==> config.mk <==
export PLATFORM = ihp-sg13g2
export DESIGN_NAME = di_queue
export DESIGN_NICKNAME = d
export VERILOG_FILES = /design/src/rtl/di_queue_pkg.sv /design/src/rtl/di_queue_fifo_ptrs.sv /design/src/rtl/di_queue.sv
export SDC_FILE = /design/constraint.sdc
export NUM_CORES = 1
export LEC_CHECK = 0
export ABC_AREA = 1
export BUFFER_PORTS_ARGS = -buffer_cell sg13g2_buf_2
export CAP_MARGIN = 25
export CORE_MARGIN = 20
export CORE_UTILIZATION = 54
export CTS_CLUSTER_SIZE = 8
export DETAILED_ROUTE_END_ITERATION = 8
export PLACE_DENSITY = 0.9
export REMOVE_ABC_BUFFERS = 1
export SYNTH_ARGS = -nofsm -noshare
export SYNTH_HDL_FRONTEND = slang
export SYNTH_HIERARCHICAL = 1
export SYNTH_SLANG_ARGS = --single-unit
==> constraint.sdc <==
create_clock -name clk -period 2.1 [get_ports clk]
set_input_delay 0.63 -clock clk [delete_from_list [all_inputs] [get_ports clk]]
set_output_delay 0.63 -clock clk [all_outputs]
set_load 0.1 [all_outputs]
==> src/rtl/di_queue_pkg.sv <==
// Shared types for the decoded-instruction path: the decoder output record and
// the queue's fault-hold state.
package C;

  localparam int unsigned DI_ID_W = 20;

  typedef struct packed {
    logic               valid;
    logic               fault;
    logic [DI_ID_W-1:0] id;
    logic [31:0]        payload;
  } di_t;

  typedef enum logic {
    DIQ_RUN,
    DIQ_HOLD
  } diq_state_t;

endpackage

==> src/rtl/di_queue_fifo_ptrs.sv <==
// Read/write pointers and occupancy for a power-of-two circular buffer.
module fifo_ptrs #(
  parameter int unsigned DEPTH = 8
) (
  input  logic                     clk,
  input  logic                     rst,
  input  logic                     push,
  input  logic                     pop,
  input  logic                     clear,
  output logic [$clog2(DEPTH)-1:0] rd_ptr,
  output logic [$clog2(DEPTH)-1:0] wr_ptr,
  output logic [$clog2(DEPTH):0]   count,
  output logic                     full,
  output logic                     empty
);

  localparam int unsigned AW = $clog2(DEPTH);
  localparam logic [AW:0] FULL_CNT = DEPTH[AW:0];

  // Pointer and count update; clear behaves like reset. Pointers wrap naturally.
  always_ff @(posedge clk) begin
    if (rst || clear) begin
      rd_ptr <= '0;
      wr_ptr <= '0;
      count  <= '0;
    end else begin
      if (push) wr_ptr <= wr_ptr + 1'b1;
      if (pop)  rd_ptr <= rd_ptr + 1'b1;
      case ({push, pop})
        2'b10:   count <= count + 1'b1;
        2'b01:   count <= count - 1'b1;
        default: count <= count;
      endcase
    end
  end

  // Status flags derived from occupancy.
  always_comb begin
    full  = (count == FULL_CNT);
    empty = (count == '0);
  end

endmodule

==> src/rtl/di_queue.sv <==
// In-order buffer between the dynamic decoder and issue. Stops accepting after
// a faulting entry until flushed, and flags breaks in id continuity.
module di_queue
  import C::*;
#(
  parameter int unsigned DEPTH = 8,
  parameter int unsigned ID_W  = DI_ID_W
) (
  input  logic                   clk,
  input  logic                   rst,
  input  di_t                    di_i,
  output logic                   di_i_ready_o,
  output di_t                    di_o,
  input  logic                   di_o_ready_i,
  input  logic                   flush_i,
  output logic [$clog2(DEPTH):0] count_o,
  output logic                   fault_hold_o,
  output logic                   seq_err_o
);

  localparam int unsigned AW = $clog2(DEPTH);

  logic [AW-1:0] rd_ptr;
  logic [AW-1:0] wr_ptr;
  logic          full;
  logic          empty;
  logic          push;
  logic          pop;

  diq_state_t    state_q;
  diq_state_t    state_d;

  di_t           mem [DEPTH];

  logic [ID_W-1:0] exp_id;
  logic            resync;

  // Flush wins over any transfer presented in the same cycle.
  always_comb begin
    push = di_i.valid && di_i_ready_o && !flush_i;
    pop  = !empty && di_o_ready_i && !flush_i;
  end

  fifo_ptrs #(.DEPTH(DEPTH)) u_ptrs (
    .clk    (clk),
    .rst    (rst),
    .push   (push),
    .pop    (pop),
    .clear  (flush_i),
    .rd_ptr (rd_ptr),
    .wr_ptr (wr_ptr),
    .count  (count_o),
    .full   (full),
    .empty  (empty)
  );

  // Entry storage; contents are never cleared, only invalidated by the pointers.
  always_ff @(posedge clk) begin
    if (push) mem[wr_ptr] <= di_i;
  end

  // Head entry straight from storage; valid reflects occupancy.
  always_comb begin
    di_o       = mem[rd_ptr];
    di_o.valid = !empty;
  end

  // FSM state register.
  always_ff @(posedge clk) begin
    if (rst) state_q <= DIQ_RUN;
    else     state_q <= state_d;
  end

  // FSM next state: a stored faulting entry holds the queue until flush.
  always_comb begin
    state_d = state_q;
    if (flush_i) begin
      state_d = DIQ_RUN;
    end else begin
      case (state_q)
        DIQ_RUN:  if (push && di_i.fault) state_d = DIQ_HOLD;
        DIQ_HOLD: state_d = DIQ_HOLD;
        default:  state_d = DIQ_RUN;
      endcase
    end
  end

  // FSM outputs: acceptance ignores the downstream pop, so a full queue refuses.
  always_comb begin
    di_i_ready_o = (state_q == DIQ_RUN) && !full;
    fault_hold_o = (state_q == DIQ_HOLD);
  end

  // Id continuity check; the first push after reset/flush only seeds the counter.
  always_ff @(posedge clk) begin
    if (rst) begin
      seq_err_o <= 1'b0;
      resync    <= 1'b1;
      exp_id    <= '0;
    end else if (flush_i) begin
      resync    <= 1'b1;
    end else if (push) begin
      resync <= 1'b0;
      if (!resync && (di_i.id[ID_W-1:0] != exp_id)) seq_err_o <= 1'b1;
      exp_id <= di_i.id[ID_W-1:0] + 1'b1;
    end
  end

endmodule

==> reports/metrics.cfg, run 1 <==
[timing]
hold_viol_final=0
timing.slew.headroom=0.867
maxSlewViolCount=0
finalCritPeriodShare=1.07
rsz0062_at_grt=true
final.setup_skew_ns=0.0111
worstMarginPinSlew_ns=0.333
drv_fanout=1
layout_setup_ws_ns=-0.149
finalSetupViolCount=31
fmax_mhz=445
tns_ns=-1.34
hold_slack_ns=0.288
period_needed_ns=2.25

[routing]
routed_wl_microns=115000
vias_per_cell=7.01
wl_per_cell_microns=35.1
dr.pass1.iters=5
ant_nets=0
vias=22964
drt-metal2-wl_microns=54100
route.metal3.wl_microns=42100
drc=0
metal4_length_microns=18400
drtIter0Drc=2641

[placement]
post-dp-hpwl_microns=61300
placed_cell_area_sq_um=47000
portBuffers=118
dp_worst_setup_slack_ns=-0.164
place_congestion=0.515

[grt]
grt_pass1_wl_microns=152000
grt_start_max_net_pins=17
grt_usage=0.134
antenna_found_initial=0
grt_pass1_vias=20477
grt_overflow=0

[yosys]
avgSynthCellArea_sq_um=16.0
syn-cell-area_sq_um=39200
ys_warn_count=4
synth_cell_type_count=29
seq_area_frac_synth=0.570
synthFlopType=dfrbpq_1
synth_cells=2454
synth-seq-cells=457

[final_layout]
multi_input_area_sq_um=14700
final_cell_mix=777 x o21ai_1, 457 x tiehi, 454 x dfrbpq_1, 439 x nand2_1, 185 x buf_1
area_delta_synth_final_pct=36.3
ff_latch_area_sq_um=22400
final_common_cell=o21ai_1
finalNetCount=3330
drive_above_1_share=0.159
fin_util=0.751
fin_area_sq_um=53500
n_antenna_cell=0
nFillCells=2432

[setup_path]
reg2reg_depth=13
reg2reg_to=mem[3][17]$_DFFE_PP_
cp_top_family=buffers and inverters
cpMaxStageDelayCell=dfrbpq_2
cp_cell_sequence=inv_4, buf_16, buf_16, buf_16, o21ai_1, o21ai_1, mux2_2, buf_16
crit_top_cell=buf_16
worstSetupEndpointType=primary output
required_ns=1.47
slowest_delay_ns=0.21
arrival_ns=1.62
rr_startpoint=u_ptrs/count[0]$_SDFFE_PP0P_
crit_fanout=8
ff2ff_setup_slack_ns=0.16
critPathLaunchType=flop
critical_path_buf_inv_count=5
path_class=reg -> out

[clock_network]
clock_path_buffers=3
clkLatencyLatePin_ns=0.41
cts_tree=done
cts_buffers=75
clk_pin_slew_worst_paths_ns=0.03
cts_sinks=457
h-tree-depth=4
cts-root-buf=buf_8
cts-hold-fix-buffers=0

[floorplan]
dieArea_sq_um=95800
pin_count=119
initial_utilization=0.551
die_y_microns=310
nWellTaps=0
row_count=70
core_area_sq_um=71300
die_w_microns=310

[job]
drv_cap=0

[hold_path]
hold_end=mem[1][52]$_DFFE_PP_
min_path_type=reg -> reg
hold_start=mem[1][52]$_DFFE_PP_
worstHoldPathCells=2

[power]
power_density_nw_per_um2=444
vdd_ir_drop_max_mv=20.0
p_leak_nw=1670

[run_status]
failed_checks=fanout limit, setup timing
outcome=complete, but fails checks

-- layer usage --
| layer | track usage | part of all wire |
|---|---|---|
| Metal2 | 0.351 | 0.47 |
| Metal3 | 0.182 | 0.37 |
| Metal4 | 0.0246 | 0.16 |
| Metal5 | 0 | 0.0034 |
-- power breakdown --
group | switching [mW] | internal (mW)
clock | 2.97 | 5.64
combinational | 1.53 | 1.03
sequential | 0.215 | 12.4
total | 4.72 | 19.0
-- worst max path at each step --
stage,cells past startpoint,end,from,slack (ns)
after global routing,9,di_o[28],u_ptrs/rd_ptr[2]$_SDFFE_PP0P_,-0.20
final,8,di_o[35],u_ptrs/rd_ptr[2]$_SDFFE_PP0P_,-0.15
after floorplan,5,di_o[52],u_ptrs/rd_ptr[2]$_SDFFE_PP0P_,-4.09
after CTS,9,di_o[16],u_ptrs/rd_ptr[2]$_SDFFE_PP0P_,-0.08
after detailed placement,15,exp_id[17]$_SDFFE_PP0P_,di_i[33],-0.16
after global placement,15,exp_id[19]$_SDFFE_PP0P_,di_i[33],-0.13
-- flip-flops by register name, indices dropped and copies added, names as in the netlist --
signal	flops
mem	424
exp_id	20
u_ptrs/count	4
u_ptrs/rd_ptr	3
u_ptrs/wr_ptr	3
fault_hold_o	1
resync	1
seq_err_o	1
-- worst reg2reg max path: cells and delay by family, from the launching register on --
family                 cells  stage delay, ns
flip-flops                 1            0.26
buffers and inverters      6            0.77
AO/OA/AOI/OAI              1            0.16
AND/OR/NAND/NOR            6            0.60
-- layout make-up --
class                           instances  area share
Inverter                              184      0.0193
Multi-Input combinational cell       1610       0.274
Tie cell                              457      0.0620
Clock buffer                           82      0.0691
Clock inverter                          1    0.000102
Timing Repair Buffer                  487       0.157
Sequential cell                       457       0.419
-- synthesized netlist by cell type (3+ instances only) --
library cell / count / area share
nand2_2: 7 / 0.0019
buf_4: 5 / 0.0018
nand3_1: 13 / 0.0030
o21ai_1: 777 / 0.18
inv_1: 179 / 0.025
xnor2_1: 12 / 0.0044
xor2_1: 10 / 0.0037
nor2_1: 121 / 0.022
nand2b_1: 8 / 0.0018
buf_1: 194 / 0.036
nor2b_2: 3 / 0.00097
a21oi_1: 135 / 0.031
mux2_1: 53 / 0.025
nor3_1: 6 / 0.0014
nand2_1: 439 / 0.081
inv_4: 3 / 0.00083
dfrbpq_1: 457 / 0.57
nor2b_1: 6 / 0.0014
a221oi_1: 5 / 0.0018
nor3_2: 4 / 0.0017
nand4_1: 4 / 0.0011
-- what timing repair did --
item                       4_1_cts  5_1_grt
pin swaps                       19       63
resized for setup              251      151
setup buffers                    7       17
setup endpoints to repair       53       53
-- cell families (layout without fill, tap and decap cells) --
logic type | Yosys count | in the layout | share of synthesized area
flip-flops | 457 | 457 | 0.570
buffers and inverters | 385 | 754 | 0.0650
AO/OA/AOI/OAI | 918 | 918 | 0.213
XOR/XNOR | 22 | 22 | 0.00814
multiplexers | 53 | 53 | 0.0245
AND/OR/NAND/NOR | 617 | 617 | 0.119
other | 2 | 457 | 0.000370
-- through the flow --
| stage | std cells | power (mW) |
|---|---|---|
| detailed placement | 3172 | 15.0 |
| finish | 3278 | 23.8 |
| global route | 3278 | 24.1 |
| global placement | 3170 | 14.9 |
| CTS | 3262 | 23.4 |
| floorplan | 2708 | 13.9 |
No activity file was read; power rests on OpenSTA's default activity.
==> run 2: changes to the inputs <==
--- a/config.mk
+++ b/config.mk
@@ -14,6 +14,7 @@
 export DETAILED_ROUTE_END_ITERATION = 8
 export PLACE_DENSITY = 0.9
 export REMOVE_ABC_BUFFERS = 1
+export SKIP_LAST_GASP = 1
 export SYNTH_ARGS = -nofsm -noshare
 export SYNTH_HDL_FRONTEND = slang
 export SYNTH_HIERARCHICAL = 1
==> constraint.sdc (replaced) <==
create_clock -name clk -period 2.1 [get_ports clk]
set_input_delay 0.315 -clock clk [delete_from_list [all_inputs] [get_ports clk]]
set_output_delay 0.315 -clock clk [all_outputs]
set_load 0.1 [all_outputs]
==> reports/metrics.cfg, run 2 (synthesis gave the netlist of run 1 again) <==
[setup_path]
critPathLaunchType=flop
ff2ff_setup_slack_ns=0.12
crit_fanout=7
startpoint=u_ptrs/rd_ptr[0]$_SDFFE_PP0P_
path_class=reg -> out
arrival_ns=1.67
slowest_delay_ns=0.24
reg2reg_depth=13
cpMaxStageDelayCell=dfrbpq_1
cp_num_cells=9
reg2reg_to=mem[7][26]$_DFFE_PP_
cp_top_family=buffers and inverters
required_ns=1.78
crit_path_end=di_o[9]
rr_startpoint=u_ptrs/count[0]$_SDFFE_PP0P_
critical_path_buf_inv_count=5
cp_cell_sequence=inv_4, buf_8, buf_2, buf_1, a21oi_1, o21ai_1, o21ai_1, mux2_1, buf_2
worstSetupEndpointType=primary output

[clock_network]
cts-root-buf=buf_8
clock_path_buffers=3
h-tree-depth=4
clkLatencyLatePin_ns=0.41
cts_tree=done
cts-hold-fix-buffers=0
cts_buffers=75
cts_sinks=457
clk_pin_slew_worst_paths_ns=0.03

[placement]
portBuffers=118
dp_worst_setup_slack_ns=0.108
place_congestion=0.521
post-dp-hpwl_microns=60800
placed_cell_area_sq_um=46100
place_inst=3157

[floorplan]
nWellTaps=0
row_count=70
die_y_microns=310
initial_utilization=0.551
dieArea_sq_um=95800
pin_count=119
core_area_sq_um=71300
die_w_microns=310

[final_layout]
finalNetCount=3297
multi_input_area_sq_um=14300
fin_util=0.703
fin_cells=3245
final_cell_mix=777 x o21ai_1, 457 x tiehi, 456 x dfrbpq_1, 439 x nand2_1, 246 x buf_1
area_delta_synth_final_pct=27.7
fin_area_sq_um=50100
drive_above_1_share=0.102
regMostFlops=mem
nFillCells=2850
n_antenna_cell=0
ff_latch_area_sq_um=22400
largest_reg_flops=424
final_common_cell=o21ai_1
reg_top3=mem: 424 flops, exp_id: 20 flops, u_ptrs/count: 4 flops

[timing]
finalCritPeriodShare=0.946
final.setup_skew_ns=0.0188
maxSlewViolCount=0
fmax_mhz=504
worstMarginPinSlew_ns=0.304
hold_slack_ns=0.133
hold_viol_final=0
layout_setup_ws_ns=0.114
finalSetupViolCount=0
tns_ns=0
drv_fanout=1
period_needed_ns=1.99
rsz0062_at_grt=true
timing.slew.headroom=0.879

[power]
sw_frac_of_total=0.186
power_density_nw_per_um2=463
combPwrFrac=0.098
p_clk_frac=0.361
vdd_ir_drop_max_mv=30.7
switchingPower_mw=4.31
p_leak_nw=1760
internal_power_mw=18.9
pwr-share-seq=0.542
total_power_mw=23.2

[job]
drv_cap=0

[routing]
ant_nets=0
dr.pass1.iters=5
vias_per_cell=6.28
drc=0
wl_per_cell_microns=27.8
vias=20387
routed_wl_microns=90400
drtIter0Drc=1592

[grt]
grt_overflow=0
grt_start_max_net_pins=17
grt_pass1_vias=19550
grt_pass1_wl_microns=137000
grt_usage=0.120
antenna_found_initial=0

[hold_path]
min_path_type=in -> reg

[run_status]
failed_checks=fanout limit
outcome=complete, but fails checks

[run 2: cell types whose count changed in the layout (fill, tap and decap cells not counted), moves of 38 or more]
cell    previous run  this run
buf_1            185       246
buf_16           169       119
buf_8             62        14
mux2_1             0        38
mux2_2            53        15
[run 2: worst min path at each step]
stage | from | endpoint | slack (ns) | cells past startpoint
CTS | flush_i | fault_hold_o$_SDFF_PP0_ | 0.09 | 3
floorplan | mem[1][0]$_DFFE_PP_ | mem[1][0]$_DFFE_PP_ | 0.27 | 2
detailed placement | mem[0][41]$_DFFE_PP_ | mem[0][41]$_DFFE_PP_ | 0.28 | 2
finish | di_i[52] | fault_hold_o$_SDFF_PP0_ | 0.13 | 3
global route | di_i[49] | exp_id[17]$_SDFFE_PP0P_ | 0.11 | 3
global placement | mem[0][17]$_DFFE_PP_ | mem[0][17]$_DFFE_PP_ | 0.28 | 2
[run 2: tightest hold or removal path, stage by stage]
cell and delay [ns]:
buf_2 0.07, a21oi_1 0.08, nor2b_1 0.03
[run 2: power by group through the flow]
stage | sequential (mW) | clock, mW | combinational [mW]
floorplan | 12.6 | 0 | 1.29
global placement | 12.6 | 0 | 2.11
detailed placement | 12.6 | 0 | 2.16
CTS | 12.6 | 8.36 | 2.20
global route | 12.6 | 8.67 | 2.41
finish | 12.6 | 8.37 | 2.26
[run 2: cell type report]
| class | count | share of cell area |
|---|---|---|
| clock inverters | 1 | 0.000109 |
| tie cells | 457 | 0.0662 |
| clock buffers | 82 | 0.0738 |
| multi-input cells | 1610 | 0.286 |
| inverters | 184 | 0.0206 |
| repair buffers | 454 | 0.107 |
| flip-flops and latches | 457 | 0.447 |
[run 2: layer usage]
metal,vias up,global-route usage,wire length [microns]
Metal3,1253,0.166,35100
Metal1,9661,-,-
Metal2,9463,0.314,45700
Metal5,-,0,60
Metal4,10,0.0161,9530
[run 2: what timing repair did]
| action | in CTS | in global routing |
|---|---|---|
| endpoints found under the setup margin | 52 | 95 |
| pin swaps | 0 | 5 |
| setup buffers | 0 | 5 |
| resized for setup | 19 | 70 |
==> run 3: changes to the inputs <==
--- a/config.mk
+++ b/config.mk
@@ -8,8 +8,10 @@
 export ABC_AREA = 1
 export BUFFER_PORTS_ARGS = -buffer_cell sg13g2_buf_2
 export CAP_MARGIN = 25
+export CELL_PAD_IN_SITES_DETAIL_PLACEMENT = 0
+export CELL_PAD_IN_SITES_GLOBAL_PLACEMENT = 1
 export CORE_MARGIN = 20
-export CORE_UTILIZATION = 54
+export CORE_UTILIZATION = 44
 export CTS_CLUSTER_SIZE = 8
 export DETAILED_ROUTE_END_ITERATION = 8
 export PLACE_DENSITY = 0.9
==> reports/metrics.cfg, run 3 (synthesis gave the netlist of run 1 again) <==
[final_layout]
final_common_cell=o21ai_1
fin_util=0.565
regMostFlops=mem
multi_input_area_sq_um=14300
ff_latch_area_sq_um=22400
drive_above_1_share=0.0905
finalNetCount=3302
area_delta_synth_final_pct=26.5
largest_reg_flops=424
final_cell_mix=777 x o21ai_1, 457 x dfrbpq_1, 457 x tiehi, 439 x nand2_1, 270 x buf_1
fin_cells=3250
nFillCells=4719
reg_top3=mem: 424 flops, exp_id: 20 flops, u_ptrs/count: 4 flops
n_antenna_cell=0

[clock_network]
cts_tree=done
cts_sinks=457
clock_path_buffers=3
clkLatencyLatePin_ns=0.32
cts-root-buf=buf_16
clk_pin_slew_worst_paths_ns=0.02
cts-hold-fix-buffers=0
h-tree-depth=4
cts_buffers=75

[setup_path]
cp_top_family=buffers and inverters
crit_fanout=8
cpMaxStageDelayCell=mux2_1
arrival_ns=1.70
slowest_delay_ns=0.20
required_ns=1.78
critPathLaunchType=flop
critical_path_buf_inv_count=5
path_class=reg -> out
worstSetupEndpointType=primary output
cp_cell_sequence=inv_1, buf_8, buf_1, buf_1, o21ai_1, o21ai_1, mux2_1, buf_16

[grt]
grt_usage=0.0882
antenna_found_initial=0
grt_start_max_net_pins=17
grt_pass1_vias=18658
grt_overflow=0
grt_pass1_wl_microns=124000

[floorplan]
core_area_sq_um=87900
die_y_microns=339
die_w_microns=339
dieArea_sq_um=115000
nWellTaps=0
row_count=78
pin_count=119
initial_utilization=0.447

[power]
vdd_ir_drop_max_mv=17.2
power_density_nw_per_um2=463
p_leak_nw=2700
internal_power_mw=18.8
total_power_mw=23.0
pwr-share-seq=0.546
p_clk_frac=0.365
sw_frac_of_total=0.182
switchingPower_mw=4.19
combPwrFrac=0.090

[placement]
place_congestion=0.515
post-dp-hpwl_microns=59600
portBuffers=118
place_inst=3163

[timing]
hold_slack_ns=0.214
fmax_mhz=496
rsz0062_at_grt=true
final.setup_skew_ns=0.00579
finalCritPeriodShare=0.959
period_needed_ns=2.01
tns_ns=0
timing.slew.headroom=0.880
worstMarginPinSlew_ns=0.302
hold_viol_final=0
maxSlewViolCount=0
drv_fanout=1
finalSetupViolCount=0

[routing]
drc=0
metal4_length_microns=1740
drt-metal2-wl_microns=42500
vias=18626
vias_per_cell=5.73
dr.pass1.iters=5
wl_per_cell_microns=24.3
route.metal3.wl_microns=34600
routed_wl_microns=79000
ant_nets=0
drtIter0Drc=858
top_layer=Metal5

[hold_path]
min_path_type=in -> reg

[run_status]
failed_checks=fanout limit
outcome=complete, but fails checks

[job]
drv_cap=0

==> run 3: cell types whose count changed in the layout (fill, tap and decap cells not counted), moves of 6 or more <==
cell	change
buf_1	+24
mux2_1	+15
buf_2	-7
buf_16	-10
buf_4	+6
mux2_2	-15
buf_8	-8
==> run 3: repair_timing <==
item / CTS / global route
pin swaps: 0 / 1
gates resized for setup: 9 / 28
setup buffers: 0 / 4
endpoints found under the setup margin: 18 / 53
==> run 3: power by group through the flow <==
stage / clock network (mW) / registers [mW] / logic, mW
after global routing: 8.77 / 12.6 / 2.22
after detailed placement: 0 / 12.6 / 2.03
after floorplan: 0 / 12.6 / 1.29
final: 8.38 / 12.5 / 2.06
after CTS: 8.44 / 12.5 / 2.05
after global placement: 0 / 12.6 / 2.00
==> run 3: per-layer routing <==
| layer | vias up | global-route usage |
|---|---|---|
| Metal1 | 9665 | - |
| Metal2 | 8590 | 0.219 |
| Metal3 | 367 | 0.141 |
| Metal4 | 4 | 0.000147 |
| Metal5 | - | 0.000353 |
==> run 3: path summary, 6_finish.rpt <==
check / cells after the start / startpoint / endpoint / slack (ns)
setup / recovery: 8 / u_ptrs/rd_ptr[0]$_SDFFE_PP0P_ / di_o[30] / 0.09
setup reg to reg: 11 / u_ptrs/count[0]$_SDFFE_PP0P_ / mem[5][32]$_DFFE_PP_ / 0.16
hold / removal: 2 / rst / seq_err_o$_SDFFE_PP0P_ / 0.21
hold reg to reg: 2 / mem[3][15]$_DFFE_PP_ / mem[3][15]$_DFFE_PP_ / 0.29
==> run 3: final cells by class <==
class	instances	area share
Inverter	184	0.0207
Sequential cell	457	0.451
Multi-Input combinational cell	1610	0.288
Clock buffer	82	0.0749
Tie cell	457	0.0668
Timing Repair Buffer	459	0.0984
Clock inverter	1	0.000110
==> run 3: worst reg2reg max path, stage by stage, from the launching register on <==
cell and delay (ns):
dfrbpq_1 0.25, inv_1 0.06, nand3_1 0.07, nor2_1 0.05, nor2_1 0.10, nand3_1 0.17, inv_1 0.11, buf_1 0.18
nand3_1 0.27, buf_2 0.21, buf_1 0.19, o21ai_1 0.14
==> run 3: metrics by stage <==
| stage | setup slack [ns] | area (sq um) |
|---|---|---|
| global placement | 0.157 | 45700 |
| floorplan | -3.78 | 41000 |
| detailed placement | 0.104 | 45800 |
| global route | -0.0297 | 49600 |
| CTS | -0.0167 | 49500 |
| finish | 0.0852 | 49600 |
